$ cat config.mk
export PLATFORM = ihp-sg13g2
export DESIGN_NAME = field_arbiter_flat
export DESIGN_NICKNAME = d
export VERILOG_FILES = /design/src/rtl/field_pkg.sv /design/src/rtl/field_arbiter_if.sv /design/src/rtl/field_rd_bypass.sv /design/src/rtl/field_arbiter.sv /design/src/flat_wrapper.sv
export SDC_FILE = /design/constraint.sdc
export NUM_CORES = 1
export LEC_CHECK = 0
export ABC_AREA = 0
export ABC_CLOCK_PERIOD_IN_PS = 3100
export BUFFER_PORTS_ARGS = -buffer_cell sg13g2_buf_4
export CORE_UTILIZATION = 30
export CTS_CLUSTER_DIAMETER = 60
export DETAILED_ROUTE_END_ITERATION = 10
export SETUP_SLACK_MARGIN = 0.3
export SYNTH_ARGS = -nofsm -noshare
export SYNTH_HDL_FRONTEND = slang
export SYNTH_SLANG_ARGS = --single-unit
$ cat constraint.sdc
create_clock -name clk -period 3.1 [get_ports clk]
set_input_delay 0.62 -clock clk [delete_from_list [all_inputs] [get_ports clk]]
set_output_delay 0.62 -clock clk [all_outputs]
set_load 0.03 [all_outputs]
$ cat src/rtl/field_pkg.sv
// Shared types and sizes for the velocity-field BRAM arbiter.
package field_pkg;

  localparam int unsigned FIELD_WIDTH  = 8;
  localparam int unsigned FIELD_HEIGHT = 6;
  localparam int unsigned FIELD_SIZE   = FIELD_WIDTH * FIELD_HEIGHT;
  localparam int unsigned FIELD_DATAW  = 96;
  localparam int unsigned FIELD_ADDRW  = $clog2(FIELD_SIZE);

  typedef struct packed {
    logic [31:0] xn;
    logic [31:0] yn;
    logic [31:0] mag;
  } field_word_t;

  typedef enum logic {
    NORMAL,
    FORCE
  } arb_state_t;

  typedef enum logic [1:0] {
    OWN_NONE,
    OWN_DRAW,
    OWN_SOLV
  } owner_t;

  function automatic logic addr_in_range(input int unsigned addr, input int unsigned depth);
    return addr < depth;
  endfunction

endpackage

$ cat src/rtl/field_arbiter_if.sv
// Requester-side bus of the field arbiter: draw read port plus solver read/write ports.
interface field_arbiter_if #(
  parameter int unsigned ADDRW = field_pkg::FIELD_ADDRW,
  parameter int unsigned DATAW = field_pkg::FIELD_DATAW
);
  logic             draw_req;
  logic [ADDRW-1:0] draw_addr;
  logic             draw_gnt;
  logic             draw_rvalid;
  logic             solv_rd_req;
  logic [ADDRW-1:0] solv_rd_addr;
  logic             solv_rd_gnt;
  logic             solv_rvalid;
  logic [DATAW-1:0] rdata;
  logic             solv_wr_en;
  logic [ADDRW-1:0] solv_wr_addr;
  logic [DATAW-1:0] solv_wr_data;

  modport master (
    output draw_req, draw_addr, solv_rd_req, solv_rd_addr,
    output solv_wr_en, solv_wr_addr, solv_wr_data,
    input  draw_gnt, draw_rvalid, solv_rd_gnt, solv_rvalid, rdata
  );

  modport slave (
    input  draw_req, draw_addr, solv_rd_req, solv_rd_addr,
    input  solv_wr_en, solv_wr_addr, solv_wr_data,
    output draw_gnt, draw_rvalid, solv_rd_gnt, solv_rvalid, rdata
  );
endinterface

$ cat src/rtl/field_rd_bypass.sv
// Read-data path: same-address write bypass, out-of-range zeroing and rdata hold.
module field_rd_bypass #(
  parameter int unsigned DATAW = 96,
  parameter int unsigned ADDRW = 6
) (
  input  logic             clk,
  input  logic             rst,
  input  logic             rd_fire,
  input  logic [ADDRW-1:0] rd_addr,
  input  logic             rd_oor,
  input  logic             wr_we,
  input  logic [ADDRW-1:0] wr_addr,
  input  logic [DATAW-1:0] wr_data,
  input  logic             rd_valid,
  input  logic [DATAW-1:0] bram_data_out,
  output logic [DATAW-1:0] rdata
);

  logic             byp_q, byp_d;
  logic             oor_q, oor_d;
  logic [DATAW-1:0] byp_data_q, byp_data_d;
  logic [DATAW-1:0] hold_q, hold_d;
  logic [DATAW-1:0] fresh_c;

  // The BRAM returns stale data on a same-cycle collision, so the write word is replayed.
  always_comb begin
    byp_d      = rd_fire && wr_we && (rd_addr == wr_addr);
    byp_data_d = byp_d ? wr_data : byp_data_q;
    oor_d      = rd_fire && rd_oor;
    if (oor_q) begin
      fresh_c = '0;
    end else if (byp_q) begin
      fresh_c = byp_data_q;
    end else begin
      fresh_c = bram_data_out;
    end
    rdata  = rd_valid ? fresh_c : hold_q;
    hold_d = rdata;
  end

  always_ff @(posedge clk) begin
    if (rst) begin
      byp_q      <= 1'b0;
      oor_q      <= 1'b0;
      byp_data_q <= '0;
      hold_q     <= '0;
    end else begin
      byp_q      <= byp_d;
      oor_q      <= oor_d;
      byp_data_q <= byp_data_d;
      hold_q     <= hold_d;
    end
  end

endmodule

$ cat src/rtl/field_arbiter.sv
// Shares the velocity-field BRAM read/write ports between the draw block and the solver.
module field_arbiter
  import field_pkg::*;
#(
  parameter int unsigned DATAW        = 96,
  parameter int unsigned DEPTH        = 48,
  parameter int unsigned ADDRW        = $clog2(DEPTH),
  parameter int unsigned STARVE_LIMIT = 4
) (
  input  logic             clk,
  input  logic             rst,
  field_arbiter_if.slave   bus,
  output logic [ADDRW-1:0] bram_addr_read,
  input  logic [DATAW-1:0] bram_data_out,
  output logic             bram_we,
  output logic [ADDRW-1:0] bram_addr_write,
  output logic [DATAW-1:0] bram_data_in,
  output logic             addr_err
);

  localparam int unsigned CNTW = 4;

  arb_state_t       state_q, state_d;
  logic [CNTW-1:0]  starve_cnt_q, starve_cnt_d;
  owner_t           owner_q, owner_d;
  logic [ADDRW-1:0] rd_addr_q, rd_addr_d;
  logic             addr_err_q, addr_err_d;

  logic             draw_gnt_c, solv_gnt_c, rd_fire_c;
  logic [ADDRW-1:0] rd_addr_c;
  logic             rd_oor_c, wr_oor_c, bram_we_c;

  // Grant FSM: draw has priority until the solver has been denied STARVE_LIMIT times.
  always_comb begin
    state_d      = state_q;
    starve_cnt_d = starve_cnt_q;
    draw_gnt_c   = 1'b0;
    solv_gnt_c   = 1'b0;
    case (state_q)
      NORMAL: begin
        if (bus.draw_req) begin
          draw_gnt_c = 1'b1;
        end else if (bus.solv_rd_req) begin
          solv_gnt_c = 1'b1;
        end
        if (bus.solv_rd_req && !solv_gnt_c) begin
          starve_cnt_d = CNTW'(starve_cnt_q + 1'b1);
        end else begin
          starve_cnt_d = '0;
        end
        if (starve_cnt_d == CNTW'(STARVE_LIMIT)) begin
          state_d = FORCE;
        end
      end
      FORCE: begin
        if (bus.solv_rd_req) begin
          solv_gnt_c = 1'b1;
        end else if (bus.draw_req) begin
          draw_gnt_c = 1'b1;
        end
        state_d      = NORMAL;
        starve_cnt_d = '0;
      end
      default: begin
        state_d      = NORMAL;
        starve_cnt_d = '0;
      end
    endcase
  end

  // Read address steering, owner tag and address checks.
  always_comb begin
    rd_fire_c  = draw_gnt_c | solv_gnt_c;
    rd_addr_c  = draw_gnt_c ? bus.draw_addr : bus.solv_rd_addr;
    rd_oor_c   = !addr_in_range(32'(rd_addr_c), DEPTH);
    wr_oor_c   = !addr_in_range(32'(bus.solv_wr_addr), DEPTH);
    bram_we_c  = bus.solv_wr_en && !wr_oor_c;
    rd_addr_d  = rd_fire_c ? rd_addr_c : rd_addr_q;
    if (draw_gnt_c) begin
      owner_d = OWN_DRAW;
    end else if (solv_gnt_c) begin
      owner_d = OWN_SOLV;
    end else begin
      owner_d = OWN_NONE;
    end
    addr_err_d = addr_err_q || (rd_fire_c && rd_oor_c) || (bus.solv_wr_en && wr_oor_c);
  end

  always_ff @(posedge clk) begin
    if (rst) begin
      state_q      <= NORMAL;
      starve_cnt_q <= '0;
      owner_q      <= OWN_NONE;
      rd_addr_q    <= '0;
      addr_err_q   <= 1'b0;
    end else begin
      state_q      <= state_d;
      starve_cnt_q <= starve_cnt_d;
      owner_q      <= owner_d;
      rd_addr_q    <= rd_addr_d;
      addr_err_q   <= addr_err_d;
    end
  end

  field_rd_bypass #(
    .DATAW (DATAW),
    .ADDRW (ADDRW)
  ) u_rd_bypass (
    .clk           (clk),
    .rst           (rst),
    .rd_fire       (rd_fire_c),
    .rd_addr       (rd_addr_c),
    .rd_oor        (rd_oor_c),
    .wr_we         (bram_we_c),
    .wr_addr       (bus.solv_wr_addr),
    .wr_data       (bus.solv_wr_data),
    .rd_valid      (owner_q != OWN_NONE),
    .bram_data_out (bram_data_out),
    .rdata         (bus.rdata)
  );

  assign bus.draw_gnt    = draw_gnt_c;
  assign bus.solv_rd_gnt = solv_gnt_c;
  assign bus.draw_rvalid = (owner_q == OWN_DRAW);
  assign bus.solv_rvalid = (owner_q == OWN_SOLV);

  // The BRAM registers the address itself, so the read address goes out unregistered.
  assign bram_addr_read  = rd_addr_d;
  assign bram_we         = bram_we_c;
  assign bram_addr_write = bus.solv_wr_addr;
  assign bram_data_in    = bus.solv_wr_data;
  assign addr_err        = addr_err_q;

endmodule

$ cat src/flat_wrapper.sv
// flat-port wrapper written by rule: the top's interface ports become plain ports
module field_arbiter_flat import field_pkg::*;
#(
  parameter int unsigned DATAW        = 96,
  parameter int unsigned DEPTH        = 48,
  parameter int unsigned ADDRW        = $clog2(DEPTH),
  parameter int unsigned STARVE_LIMIT = 4
)
  (clk, rst, bram_addr_read, bram_data_out, bram_we, bram_addr_write, bram_data_in, addr_err, bus_draw_req, bus_draw_addr, bus_solv_rd_req, bus_solv_rd_addr, bus_solv_wr_en, bus_solv_wr_addr, bus_solv_wr_data, bus_draw_gnt, bus_draw_rvalid, bus_solv_rd_gnt, bus_solv_rvalid, bus_rdata);
  field_arbiter_if #(.ADDRW(ADDRW), .DATAW(DATAW)) bus_i ();
  input  logic clk;
  input  logic rst;
  output logic [ADDRW-1:0] bram_addr_read;
  input  logic [DATAW-1:0] bram_data_out;
  output logic bram_we;
  output logic [ADDRW-1:0] bram_addr_write;
  output logic [DATAW-1:0] bram_data_in;
  output logic addr_err;
  input wire logic [$bits(bus_i.draw_req)-1:0] bus_draw_req;
  input wire logic [$bits(bus_i.draw_addr)-1:0] bus_draw_addr;
  input wire logic [$bits(bus_i.solv_rd_req)-1:0] bus_solv_rd_req;
  input wire logic [$bits(bus_i.solv_rd_addr)-1:0] bus_solv_rd_addr;
  input wire logic [$bits(bus_i.solv_wr_en)-1:0] bus_solv_wr_en;
  input wire logic [$bits(bus_i.solv_wr_addr)-1:0] bus_solv_wr_addr;
  input wire logic [$bits(bus_i.solv_wr_data)-1:0] bus_solv_wr_data;
  output wire logic [$bits(bus_i.draw_gnt)-1:0] bus_draw_gnt;
  output wire logic [$bits(bus_i.draw_rvalid)-1:0] bus_draw_rvalid;
  output wire logic [$bits(bus_i.solv_rd_gnt)-1:0] bus_solv_rd_gnt;
  output wire logic [$bits(bus_i.solv_rvalid)-1:0] bus_solv_rvalid;
  output wire logic [$bits(bus_i.rdata)-1:0] bus_rdata;
  assign bus_i.draw_req = bus_draw_req;
  assign bus_i.draw_addr = bus_draw_addr;
  assign bus_i.solv_rd_req = bus_solv_rd_req;
  assign bus_i.solv_rd_addr = bus_solv_rd_addr;
  assign bus_i.solv_wr_en = bus_solv_wr_en;
  assign bus_i.solv_wr_addr = bus_solv_wr_addr;
  assign bus_i.solv_wr_data = bus_solv_wr_data;
  assign bus_draw_gnt = bus_i.draw_gnt;
  assign bus_draw_rvalid = bus_i.draw_rvalid;
  assign bus_solv_rd_gnt = bus_i.solv_rd_gnt;
  assign bus_solv_rvalid = bus_i.solv_rvalid;
  assign bus_rdata = bus_i.rdata;
  field_arbiter #(.DATAW(DATAW), .DEPTH(DEPTH), .ADDRW(ADDRW), .STARVE_LIMIT(STARVE_LIMIT)) u_core (.clk(clk), .rst(rst), .bus(bus_i), .bram_addr_read(bram_addr_read), .bram_data_out(bram_data_out), .bram_we(bram_we), .bram_addr_write(bram_addr_write), .bram_data_in(bram_data_in), .addr_err(addr_err));
endmodule
**Word level (Yosys, flattened, before mapping)**

Cells that the tools add are included.

- Flip-flop bits (word level): 208
- Input bits: 215
- Output and inout port bits: 210
- Word-level logic and storage cells: 51

- Add/subtract/negate cells: 1
- $lt $le $gt $ge: 2
- Equality and inequality tests: 4
- Mux-type cells: 19
- Bitwise logic cells: 2
- Reductions and logical operators: 13

Operators by type and width:

| operator | count |
|---|---|
| two-way mux 96 bit | 3 |
| less-than comparator 6 bit, second input constant | 2 |
| two-way mux 6 bit | 2 |
| two-way mux 4 bit | 2 |
| case mux 4 bit (2 select lines) | 1 |
| two-way mux 1 bit | 7 |
| == test 6 bit | 1 |
| logical AND 1 bit | 6 |
| case mux 1 bit (2 select lines) | 3 |
| adder 4 x 1 -> 4 bit, second input constant | 1 |
| == test 4 x 3 -> 1 bit, second input constant | 1 |
| zero test 1 bit | 3 |
| == test 2 x 1 -> 1 bit, second input constant | 1 |
| == test 2 bit, second input constant | 1 |
| logical OR 1 bit | 2 |
| two-way mux 2 bit | 1 |
| nonzero test 2 bit | 1 |
| OR reduction 2 bit | 1 |
| NOT 1 bit | 1 |
| bitwise OR 1 bit | 1 |

**Depth between registers and ports, before layout**

Gate-level depths: netlist of run 1.

- Depth after elaboration: 10
- Gate-level depth with buffers: 12
- Gate-level depth less buffers: 7

**Cells and area by module**

A second synthesis of run 1 with hierarchy kept.

- Cells, all modules: 1255
- Area total of the unflattened synthesis: 20818.2 µm²

By module, submodules not included:

| module | instances | cells each | area each (µm²) | seq. area each (µm²) |
|---|---|---|---|---|
| field_rd_bypass | 1 | 1064 | 18530.5 | 9503.8 |
| field_arbiter | 1 | 191 | 2287.7 | 685.8 |

**Worst setup path before layout of run 1**

OpenSTA, ideal clock, no wires.

- Path type: input to output
- Start: input bus_solv_rd_req
- End: output bram_addr_read[5]
- Arrival: 1.271 ns
- Required time: 2.480 ns
- Slack: 1.209 ns
- Cell stages on the path: 8
- Buffers on the path: 2
- Cells stage by stage: nand2_2 -> nand2_2 -> buf_8 -> inv_4 -> buf_8 -> nor2_1 -> a21oi_1 -> o21ai_1

- Elaborated cells on any way between the ends: 9
- Those cells by class: 8 x mux; 1 x bitwise

RTL lines:

| what | RTL line | text |
|---|---|---|
| start: declaration | flat_wrapper.sv:21 | `input wire logic [$bits(bus_i.solv_rd_req)-1:0] bus_solv_rd_req;` |
| two-way mux 1 bit * | field_arbiter.sv:56 | `if (bus.solv_rd_req) begin` |
| case mux 1 bit (2 select lines) * | field_arbiter.sv:39 | `case (state_q)` |
| named net bus_draw_gnt | flat_wrapper.sv:26 | `output wire logic [$bits(bus_i.draw_gnt)-1:0] bus_draw_gnt;` |
| two-way mux 6 bit or bitwise OR 1 bit (tied branches) | field_arbiter.sv:74, field_arbiter.sv:73 |  |
| two-way mux 6 bit * | field_arbiter.sv:78 | `rd_addr_d = rd_fire_c ? rd_addr_c : rd_addr_q;` |
| end: declaration | flat_wrapper.sv:13 | `output logic [ADDRW-1:0] bram_addr_read;` |

The timed path passes the listed nets; every way through them passes the cells marked *. The select of a mux whose other input is x is not followed.

**Worst setup path after layout of run 1**

- Start: register u_core.owner_q[1]
- End: output bus_rdata[61]

- Cells in the longest elaborated chain, start to end: 2

RTL lines:

| what | RTL line | text |
|---|---|---|
| start: declaration | field_arbiter.sv:25 | `owner_t owner_q, owner_d;` |
| start signal: assignment | field_arbiter.sv:99 | `owner_q <= owner_d;` |
| nonzero test 2 bit | field_arbiter.sv:117 | `.rd_valid (owner_q != OWN_NONE),` |
| two-way mux 96 bit | field_rd_bypass.sv:37 | `rdata = rd_valid ? fresh_c : hold_q;` |
| end: declaration | flat_wrapper.sv:30 | `output wire logic [$bits(bus_i.rdata)-1:0] bus_rdata;` |

Every way passes these cells.

==> results of run 1 <==
-- flip-flops by register name, indices dropped and copies added, names as in the netlist --
register                       flops
u_core.addr_err                    1
u_core.owner_q                     2
u_core.rd_addr_q                   6
u_core.starve_cnt_q                4
u_core.state_q                     1
u_core.u_rd_bypass.byp_data_q     96
u_core.u_rd_bypass.byp_q           1
u_core.u_rd_bypass.hold_q         96
u_core.u_rd_bypass.oor_q           1
-- synthesized netlist by cell type (2+ instances only) --
cell	count
nand2b_1	3
xor2_1	4
dfrbpq_1	208
buf_1	179
buf_16	3
buf_4	7
buf_8	3
or3_1	2
or2_1	2
mux2_1	105
nor2b_1	396
nor2_1	11
a21o_1	2
inv_1	5
nand2_2	2
nand3_1	5
nand4_1	3
xnor2_1	4
buf_2	2
nand2_1	101
and2_1	2
o21ai_1	101
a21oi_1	102
-- per-layer routing --
metal / global-route usage (%) / vias up / wire length, um
Metal1: - / 5206 / -
Metal2: 19.8 / 4319 / 29500
Metal3: 11.6 / 79 / 22000
Metal4: 0.0729 / 0 / 805
Metal5: 0 / - / 0
-- stage by stage --
step / power (W) / hold slack, ns / area [sq um]
after floorplan: 0.00431 / 0.265 / 21900
after global placement: 0.00479 / 0.289 / 27500
after detailed placement: 0.00479 / 0.290 / 27500
after CTS: 0.00812 / 0.297 / 29800
after global routing: 0.00831 / 0.313 / 29800
final: 0.00808 / 0.294 / 29800
-- power by group through the flow --
stage / Combinational [W] / Sequential [W] / Clock (W)
after floorplan: 0.000524 / 0.00379 / 0
after detailed placement: 0.00100 / 0.00379 / 0
after CTS: 0.00101 / 0.00376 / 0.00336
after global placement: 0.000996 / 0.00379 / 0
final: 0.000996 / 0.00376 / 0.00332
after global routing: 0.00107 / 0.00376 / 0.00347
-- area by class of cell --
type,instances,area [sq um]
repair buffers,561,7180
tie cells,208,1510
multi-input cells,849,8530
clock inverters,12,88.9
clock buffers,56,2260
flip-flops and latches,208,10200
fillers,4012,37100
inverters,6,38.1
-- path summary, 6_finish.rpt --
path                                                          end  slack, ns
worst min register to register                     u_core.state_q       0.29
worst min-delay path                               u_core.state_q       0.29
worst max-delay path                                bus_rdata[61]       0.60
worst max register to register  u_core.u_rd_bypass.byp_data_q[95]       1.05
-- logic make-up after synthesis --
family	after synthesis
multiplexers	105
flip-flops	208
other	1
AO/OA/AOI/OAI	206
XOR/XNOR	8
AND/OR/NAND/NOR	530
buffers and inverters	200
==> results by group, run 1 <==
Power and ir drop
  • Max VDD drop: 0.00457 V
  • Static Leakage: 2550 nW
  • Pwr dens: 271 nW/um^2
  • Combinational share of power: 12.3%
  • P_sw: 0.00153 W
  • P_int: 0.00655 W
  • Switch share: 18.9%
  • Sequential share of power: 46.6%
  • Clk pwr share: 41.1%

Setup path
  • Critical Path Most Common Cell: buf_2
  • Worst path required time: 2.48 ns
  • Arr. time, crit path: 1.88 ns
  • FF-to-FF path depth: 11
  • Worst r2r src: u_core.state_q
  • Critical-path top delay cell: or2_1
  • Max Fanout on Critical Path: 8
  • Worst path depth: 7
  • Startpoint types: register
  • Max stage delay on crit path: 0.30 ns
  • Delay-heaviest family, CP: buffers and inverters
  • Worst setup startpoint: u_core.owner_q[1]
  • Crit-path cells: nor2_1 > or2_1 > buf_2 > buf_2 > buf_1 > o21ai_1 > buf_4
  • Worst path bufs/invs: 4
  • Type of destination of the critical path: output port
  • Crit Path Category: reg2out

Die
  • Chip width: 296 um
  • Die Span Y: 296 um
  • # rows: 68
  • Ports: 425
  • Initial Util: 30.5%
  • Die area: 87500 sq um
  • Core box area: 66900 sq um
  • N_taps: 0

Detailed routing
  • Via count: 9604
  • Via-per-instance ratio: 5.05
  • Post-route ant nets: 0
  • DRC viols: 0
  • Initial DRT Pass Iterations: 4
  • Routed length per instance: 27.5 um
  • Initial DRC Count: 390
  • Final wirelength: 52300 um

Cells and area
  • Layout cell share with drive strength beyond 1: 26.5%
  • P&R area growth vs syn: 46.1%
  • ANT cells: 0
  • Core Util, Final: 44.6%
  • Commonest non-fill, non-tap cell in the layout: buf_4
  • Post-layout net count: 2092
  • Layout Cells excl Fill: 1900
  • Most frequent cells in the layout: buf_4, nor2b_1, dfrbpq_1, tiehi, buf_1

Clock network
  • Post-CTS resize count: 0
  • CTS Hold Buffers Added: 0
  • Max Root-Sink Buffers: 3
  • Clk root buf: buf_8
  • CTS tree: built
  • CTS buffer count: 43
  • H-tree lvl count: 3
  • Reg clk slew, reported paths: 0.03 ns
  • CTS Sinks: 208
  • Worst skew pair latency: 0.30 ns
  • Post-CTS setup repair buffer count: 0

Placement
  • DP Worst Slack: 0.468 ns
  • # port buffers: 424
  • DP HPWL: 44400 um
  • GP Congestion: 0.598
  • DP Cell Count: 1832

STA
  • Max-fanout violation count: 0
  • Setup TNS Final: 0 ns
  • Min Tclk post-route: 2.50 ns
  • Setup Viol. Count Final: 0
  • Final Hold Vio Count: 0
  • Max Slew Vio Count: 0
  • Worst-Margin Slew: 0.429 ns
  • Clock Skews: 0.0137 ns
  • PnR worst setup slack: 0.597 ns
  • Final critical-path share of the clock period: 80.7%
  • Max frequency: 400 MHz
  • RSZ-0062 raised after global routing: no
  • Max-slew headroom: 82.9%

Yosys
  • Largest family of logic cells by synthesized area: simple AND/OR/NAND/NOR gates
  • Synth area leaders: dfrbpq_1, nor2b_1, mux2_1
  • Top-area cell type share of the netlist area: 50.0%
  • Synth Cell Area: 20400 sq um
  • Simple-gate share of the synthesized area: 22.7%
  • Flops & latches, synth: 208
  • Multiplexer share of the synthesized area: 9.34%
  • Synthesized instance count: 1258
  • Top FF cell, synth: dfrbpq_1
  • Xor and xnor area share after synthesis: 0.569%
  • Netlist cell types: 29
  • Cell taking the most area after synthesis: dfrbpq_1
  • Sequential share of the synthesized area: 50.0%
  • Synthesis warning total: 1
  • Compound-Gate Fraction of Synth Area: 9.23%
  • Syn Area/Cell: 16.2 sq um

GRT
  • Pin count of the biggest net entering global routing: 9
  • First-pass GRT wire length: 78400 um
  • Global Route Usage Sum: 7.67%
  • Vias in the first global route: 10449
  • Initial antenna violation count: 0
  • Remaining Overflow, GRT: 0

Min path
  • HP Start: u_core.starve_cnt_q[2]
  • Hold Path Class: reg2reg
  • Hold path depth: 1

Flow run
  • Max_cap viols: 0

Run status
  • Status: finished clean
Power figures use the tool's default switching activity.
==> run 2: changes to the inputs <==
ABC_CLOCK_PERIOD_IN_PS = 2100   (was 3100)
clock period = 2.1 ns   (was 3.1 ns; I/O delays follow)
==> results by group, run 2 (synthesis results as in run 1) <==
Setup path
  • Critical R2R Capture: u_core.u_rd_bypass.hold_q[79]
  • FF-to-FF path depth: 18
  • Worst r2r src: u_core.owner_q[1]
  • Worst path required time: 1.68 ns
  • Crit Path Category: reg2out
  • Type of destination of the critical path: output port
  • Worst R2R Setup Slack: 0.35 ns
  • Arr. time, crit path: 1.35 ns
  • Max Fanout on Critical Path: 7
  • Startpoint types: register

Cells and area
  • Core Util, Final: 46.9%
  • ANT cells: 0
  • Commonest non-fill, non-tap cell in the layout: buf_4
  • Post-route cell area: 31400 sq um
  • Largest regs: u_core.u_rd_bypass.byp_data_q x96, u_core.u_rd_bypass.hold_q x96, u_core.rd_addr_q x6
  • Post-layout net count: 2175
  • Layout Cells excl Fill: 1986
  • Most frequent cells in the layout: buf_4, nor2b_1, tiehi
  • Layout cell share with drive strength beyond 1: 28.8%
  • P&R area growth vs syn: 53.7%

Clock network
  • CTS buffer count: 43
  • CTS Hold Buffers Added: 0
  • Worst skew pair latency: 0.30 ns
  • CTS Sinks: 208
  • Reg clk slew, reported paths: 0.02 ns
  • CTS tree: built
  • Max Root-Sink Buffers: 3
  • H-tree lvl count: 3
  • Clk root buf: buf_8

STA
  • Clock Skews: 0.0110 ns
  • Max Slew Vio Count: 0
  • Max-fanout violation count: 0
  • Max-slew headroom: 91.1%
  • Final Hold Vio Count: 0
  • RSZ-0062 raised after global routing: yes
  • Max frequency: 566 MHz
  • Worst-Margin Slew: 0.222 ns
  • Min Tclk post-route: 1.77 ns
  • Final critical-path share of the clock period: 84.1%
  • Setup TNS Final: 0 ns
  • Setup Viol. Count Final: 0

Detailed routing
  • Routed length per instance: 26.9 um
  • DRC viols: 0
  • Post-route ant nets: 0
  • Via count: 9860
  • Initial DRT Pass Iterations: 5
  • Final wirelength: 53400 um
  • Via-per-instance ratio: 4.96
  • Initial DRC Count: 511

Placement
  • DP HPWL: 44600 um
  • # port buffers: 424
  • Cell area after placement: 27800 sq um
  • GP Congestion: 0.591
  • DP Cell Count: 1850

Power and ir drop
  • Pwr dens: 391 nW/um^2
  • Tot Pwr: 0.0123 W
  • Max VDD drop: 0.0127 V
  • Static Leakage: 2490 nW

Die
  • N_taps: 0
  • Core box area: 66900 sq um
  • Die Span Y: 296 um
  • Ports: 425
  • # rows: 68
  • Initial Util: 30.5%
  • Chip width: 296 um
  • Die area: 87500 sq um

Min path
  • Hold Path Class: reg2reg
  • Hold path depth: 1
  • WHS Endpoint: u_core.starve_cnt_q[0]
  • HP Start: u_core.starve_cnt_q[0]

GRT
  • GR Util Metal2: 19.8%
  • Metal3 global-route usage: 12.0%
  • Grt Metal4 use: 0.0583%
  • Global Route Usage Sum: 7.77%
  • Initial antenna violation count: 0
  • Remaining Overflow, GRT: 0
  • Vias in the first global route: 10750
  • GR peak layer: Metal2
  • Pin count of the biggest net entering global routing: 9
  • First-pass GRT wire length: 79100 um

Run status
  • Status: finished clean

Flow run
  • Max_cap viols: 0
-- run 2: per-stage QoR --
| step | hold WS (ns) | worst slack, ns |
|---|---|---|
| final | 0.302 | 0.333 |
| after global placement | 0.283 | 0.0766 |
| after detailed placement | 0.293 | 0.0578 |
| after CTS | 0.300 | 0.277 |
| after global routing | 0.302 | 0.219 |
| after floorplan | 0.265 | 0.542 |
-- run 2: layout make-up --
type                            count  area (sq um)
Clock buffer                       59          2390
Clock inverter                     12          74.4
Fill cell                        3902         35500
Inverter                            6          38.1
Multi-Input combinational cell    849          8550
Sequential cell                   208         10200
Tie cell                          208          1510
Timing Repair Buffer              644          8590
-- run 2: worst max-delay path: stages, from the launching register on --
cell and delay [ns]:
dfrbpq_2 0.18, nor2_2 0.06, or2_2 0.17, buf_8 0.10
buf_16 0.08, buf_16 0.08, buf_16 0.07, o21ai_1 0.14
buf_4 0.17
-- run 2: repair_timing --
item	4_1_cts	5_1_grt
gates resized for setup	60	38
gates cloned	0	0
setup endpoints to repair	96	167
pin swaps	23	59
setup buffers	31	34
-- run 2: layer usage --
layer | share of wire (%) | routed length [um]
Metal2 | 57 | 30400
Metal3 | 42 | 22200
Metal4 | 1.4 | 758
Metal5 | 0 | 0
-- run 2: how the worst max path moves through the flow --
stage | slack, ns | end | cells after the start | startpoint
global route | 0.22 | bus_rdata[58] | 7 | u_core.owner_q[1]
detailed placement | 0.06 | u_core.u_rd_bypass.byp_data_q[73] | 11 | bus_solv_rd_req
finish | 0.33 | bus_rdata[36] | 8 | u_core.owner_q[1]
global placement | 0.08 | u_core.u_rd_bypass.byp_data_q[69] | 11 | bus_solv_rd_req
CTS | 0.28 | bus_rdata[47] | 7 | u_core.owner_q[0]
floorplan | 0.54 | u_core.u_rd_bypass.byp_data_q[17] | 12 | bus_solv_rd_req
-- run 2: report_power, final --
| part | switching, W | total, W | internal, W |
|---|---|---|---|
| sequential | 0.0000239 | 0.00555 | 0.00553 |
| clock | 0.00146 | 0.00510 | 0.00364 |
| combinational | 0.000798 | 0.00161 | 0.000809 |
| total | 0.00228 | 0.0123 | 0.00998 |
==> run 3: changes to the inputs <==
ABC_CLOCK_PERIOD_IN_PS = 1450   (was 2100)
clock period = 1.45 ns   (was 2.1 ns; I/O delays follow)
==> results by group, run 3 (synthesis results as in run 1) <==
Run status
  • Status: finished, violations left
  • Failing checks: negative setup slack

STA
  • Final critical-path share of the clock period: 114%
  • PnR worst setup slack: -0.205 ns
  • Max-fanout violation count: 0
  • Setup TNS Final: -17.45 ns
  • RSZ-0062 raised after global routing: yes
  • Worst-Margin Slew: 0.206 ns
  • Setup Viol. Count Final: 208
  • Clock Skews: 0.0121 ns
  • Worst hold slack: 0.260 ns
  • Max-slew headroom: 91.8%
  • Max Slew Vio Count: 0
  • Final Hold Vio Count: 0
  • Max frequency: 604 MHz
  • Min Tclk post-route: 1.65 ns

Detailed routing
  • Post-route ant nets: 0
  • Initial DRT Pass Iterations: 4
  • Metal4 WL: 1290 um
  • Routed length per instance: 26.1 um
  • Final wirelength: 56600 um
  • Metal3 WL: 23500 um
  • Via-per-instance ratio: 4.86
  • Initial DRC Count: 459
  • DRC viols: 0
  • WL Metal2: 31700 um
  • Via count: 10508

Die
  • Ports: 425
  • Chip width: 296 um
  • # rows: 68
  • Initial Util: 30.5%
  • Die Span Y: 296 um
  • Core box area: 66900 sq um
  • Die area: 87500 sq um
  • N_taps: 0

Cells and area
  • Largest regs: u_core.u_rd_bypass.byp_data_q x96, u_core.u_rd_bypass.hold_q x96, u_core.rd_addr_q x6
  • Commonest non-fill, non-tap cell in the layout: buf_4
  • P&R area growth vs syn: 67.0%
  • Layout cell share with drive strength beyond 1: 30.9%
  • ANT cells: 0
  • Post-route cell area: 34100 sq um
  • Most frequent cells in the layout: buf_4, nor2b_1, buf_1
  • Post-layout net count: 2364

Setup path
  • Critical R2R Capture: u_core.u_rd_bypass.hold_q[7]
  • Crit path capture: u_core.u_rd_bypass.hold_q[7]
  • Critical-path top delay cell: dfrbpq_2
  • Max Fanout on Critical Path: 6
  • Max stage delay on crit path: 0.19 ns
  • FF-to-FF path depth: 16
  • Worst setup startpoint: u_core.owner_q[0]
  • Arr. time, crit path: 1.82 ns
  • Worst r2r src: u_core.owner_q[0]
  • Worst R2R Setup Slack: -0.20 ns
  • Startpoint types: register
  • Worst path required time: 1.62 ns
  • Type of destination of the critical path: register
  • Critical Path Most Common Cell: buf_2
  • Crit Path Category: reg2reg
  • Crit-path cells: nor2_2 > or2_2 > buf_8 > buf_16 > buf_16 > o21ai_1 > buf_1 > buf_1 > buf_1 > buf_1 > buf_2 > buf_2 > buf_2 > buf_2 > buf_2 > nor2b_2

Power and ir drop
  • Pwr dens: 496 nW/um^2
  • Max VDD drop: 0.0112 V
  • Static Leakage: 2370 nW

Clock network
  • CTS Sinks: 208
  • H-tree lvl count: 3
  • CTS tree: built
  • Reg clk slew, reported paths: 0.03 ns
  • CTS buffer count: 41
  • Max Root-Sink Buffers: 3
  • Worst skew pair latency: 0.29 ns
  • Clk root buf: buf_8
  • CTS Hold Buffers Added: 0

Placement
  • GP Congestion: 0.599
  • DP HPWL: 45200 um
  • # port buffers: 424
  • Cell area after placement: 28500 sq um

GRT
  • First-pass GRT wire length: 83500 um
  • Global Route Usage Sum: 8.23%
  • Remaining Overflow, GRT: 0
  • Vias in the first global route: 11224
  • Initial antenna violation count: 0
  • Pin count of the biggest net entering global routing: 9

Min path
  • Hold Path Class: in2reg

Flow run
  • Max_cap viols: 0
## run 3: cell types whose count changed in the layout (fill, tap and decap cells not counted), moves of 13 or more
| cell | delta |
|---|---|
| buf_16 | +23 |
| nor2b_1 | -29 |
| buf_2 | +13 |
| buf_1 | +125 |
| nor2b_2 | +29 |
| buf_8 | +24 |
## run 3: routing by layer
metal / share of wire (%) / GRT usage [%]
Metal3: 42 / 12.6
Metal2: 56 / 21.0
Metal5: 0 / 0
Metal4: 2.3 / 0.180
## run 3: cell type report
class                           instances  area, sq um
Clock buffer                           47         1870
Clock inverter                         10         79.8
Fill cell                            3749        32800
Inverter                                6         45.4
Multi-Input combinational cell        849         8700
Sequential cell                       208        10200
Tie cell                              208         1510
Timing Repair Buffer                  835        11700
## run 3: how the worst min path moves through the flow
stage                                 from                           endpoint  slack (ns)  depth (start not counted)
finish                bus_solv_wr_data[89]  u_core.u_rd_bypass.byp_data_q[89]        0.26                          3
global route          bus_solv_wr_data[83]  u_core.u_rd_bypass.byp_data_q[83]        0.21                          3
CTS                   bus_solv_wr_data[83]  u_core.u_rd_bypass.byp_data_q[83]        0.23                          3
detailed placement  u_core.starve_cnt_q[0]             u_core.starve_cnt_q[0]        0.29                          1
global placement    u_core.starve_cnt_q[2]                     u_core.state_q        0.28                          1
floorplan           u_core.starve_cnt_q[2]                     u_core.state_q        0.26                          1
## run 3: what timing repair did
| action | 4_1_cts | 5_1_grt |
|---|---|---|
| resized for setup | 104 | 103 |
| pin swaps | 52 | 70 |
| setup buffers | 159 | 52 |
| endpoints found under the setup margin | 265 | 264 |
## run 3: worst max-delay path: cells and delay by family (launching register included)
| kind | cells | cell delay, ns |
|---|---|---|
| buffers and inverters | 12 | 0.92 |
| AND/OR/NAND/NOR | 3 | 0.32 |
| flip-flops | 1 | 0.19 |
| AO/OA/AOI/OAI | 1 | 0.12 |
## run 3: through the flow
step,setup WS [ns],total power (W),utilization [%],std cells
floorplan,0.0853,0.00931,-,1465
global placement,-0.375,0.0104,42.6,1895
detailed placement,-0.340,0.0104,42.6,1895
CTS,-0.178,0.0168,49.1,2111
global route,-0.300,0.0174,50.9,2163
finish,-0.205,0.0169,50.9,2163
## run 3: power by group
part	internal, W	switching, W	total [W]
sequential	0.00801	0.0000337	0.00804
clock	0.00414	0.00194	0.00608
combinational	0.00149	0.00127	0.00276
total	0.0136	0.00324	0.0169
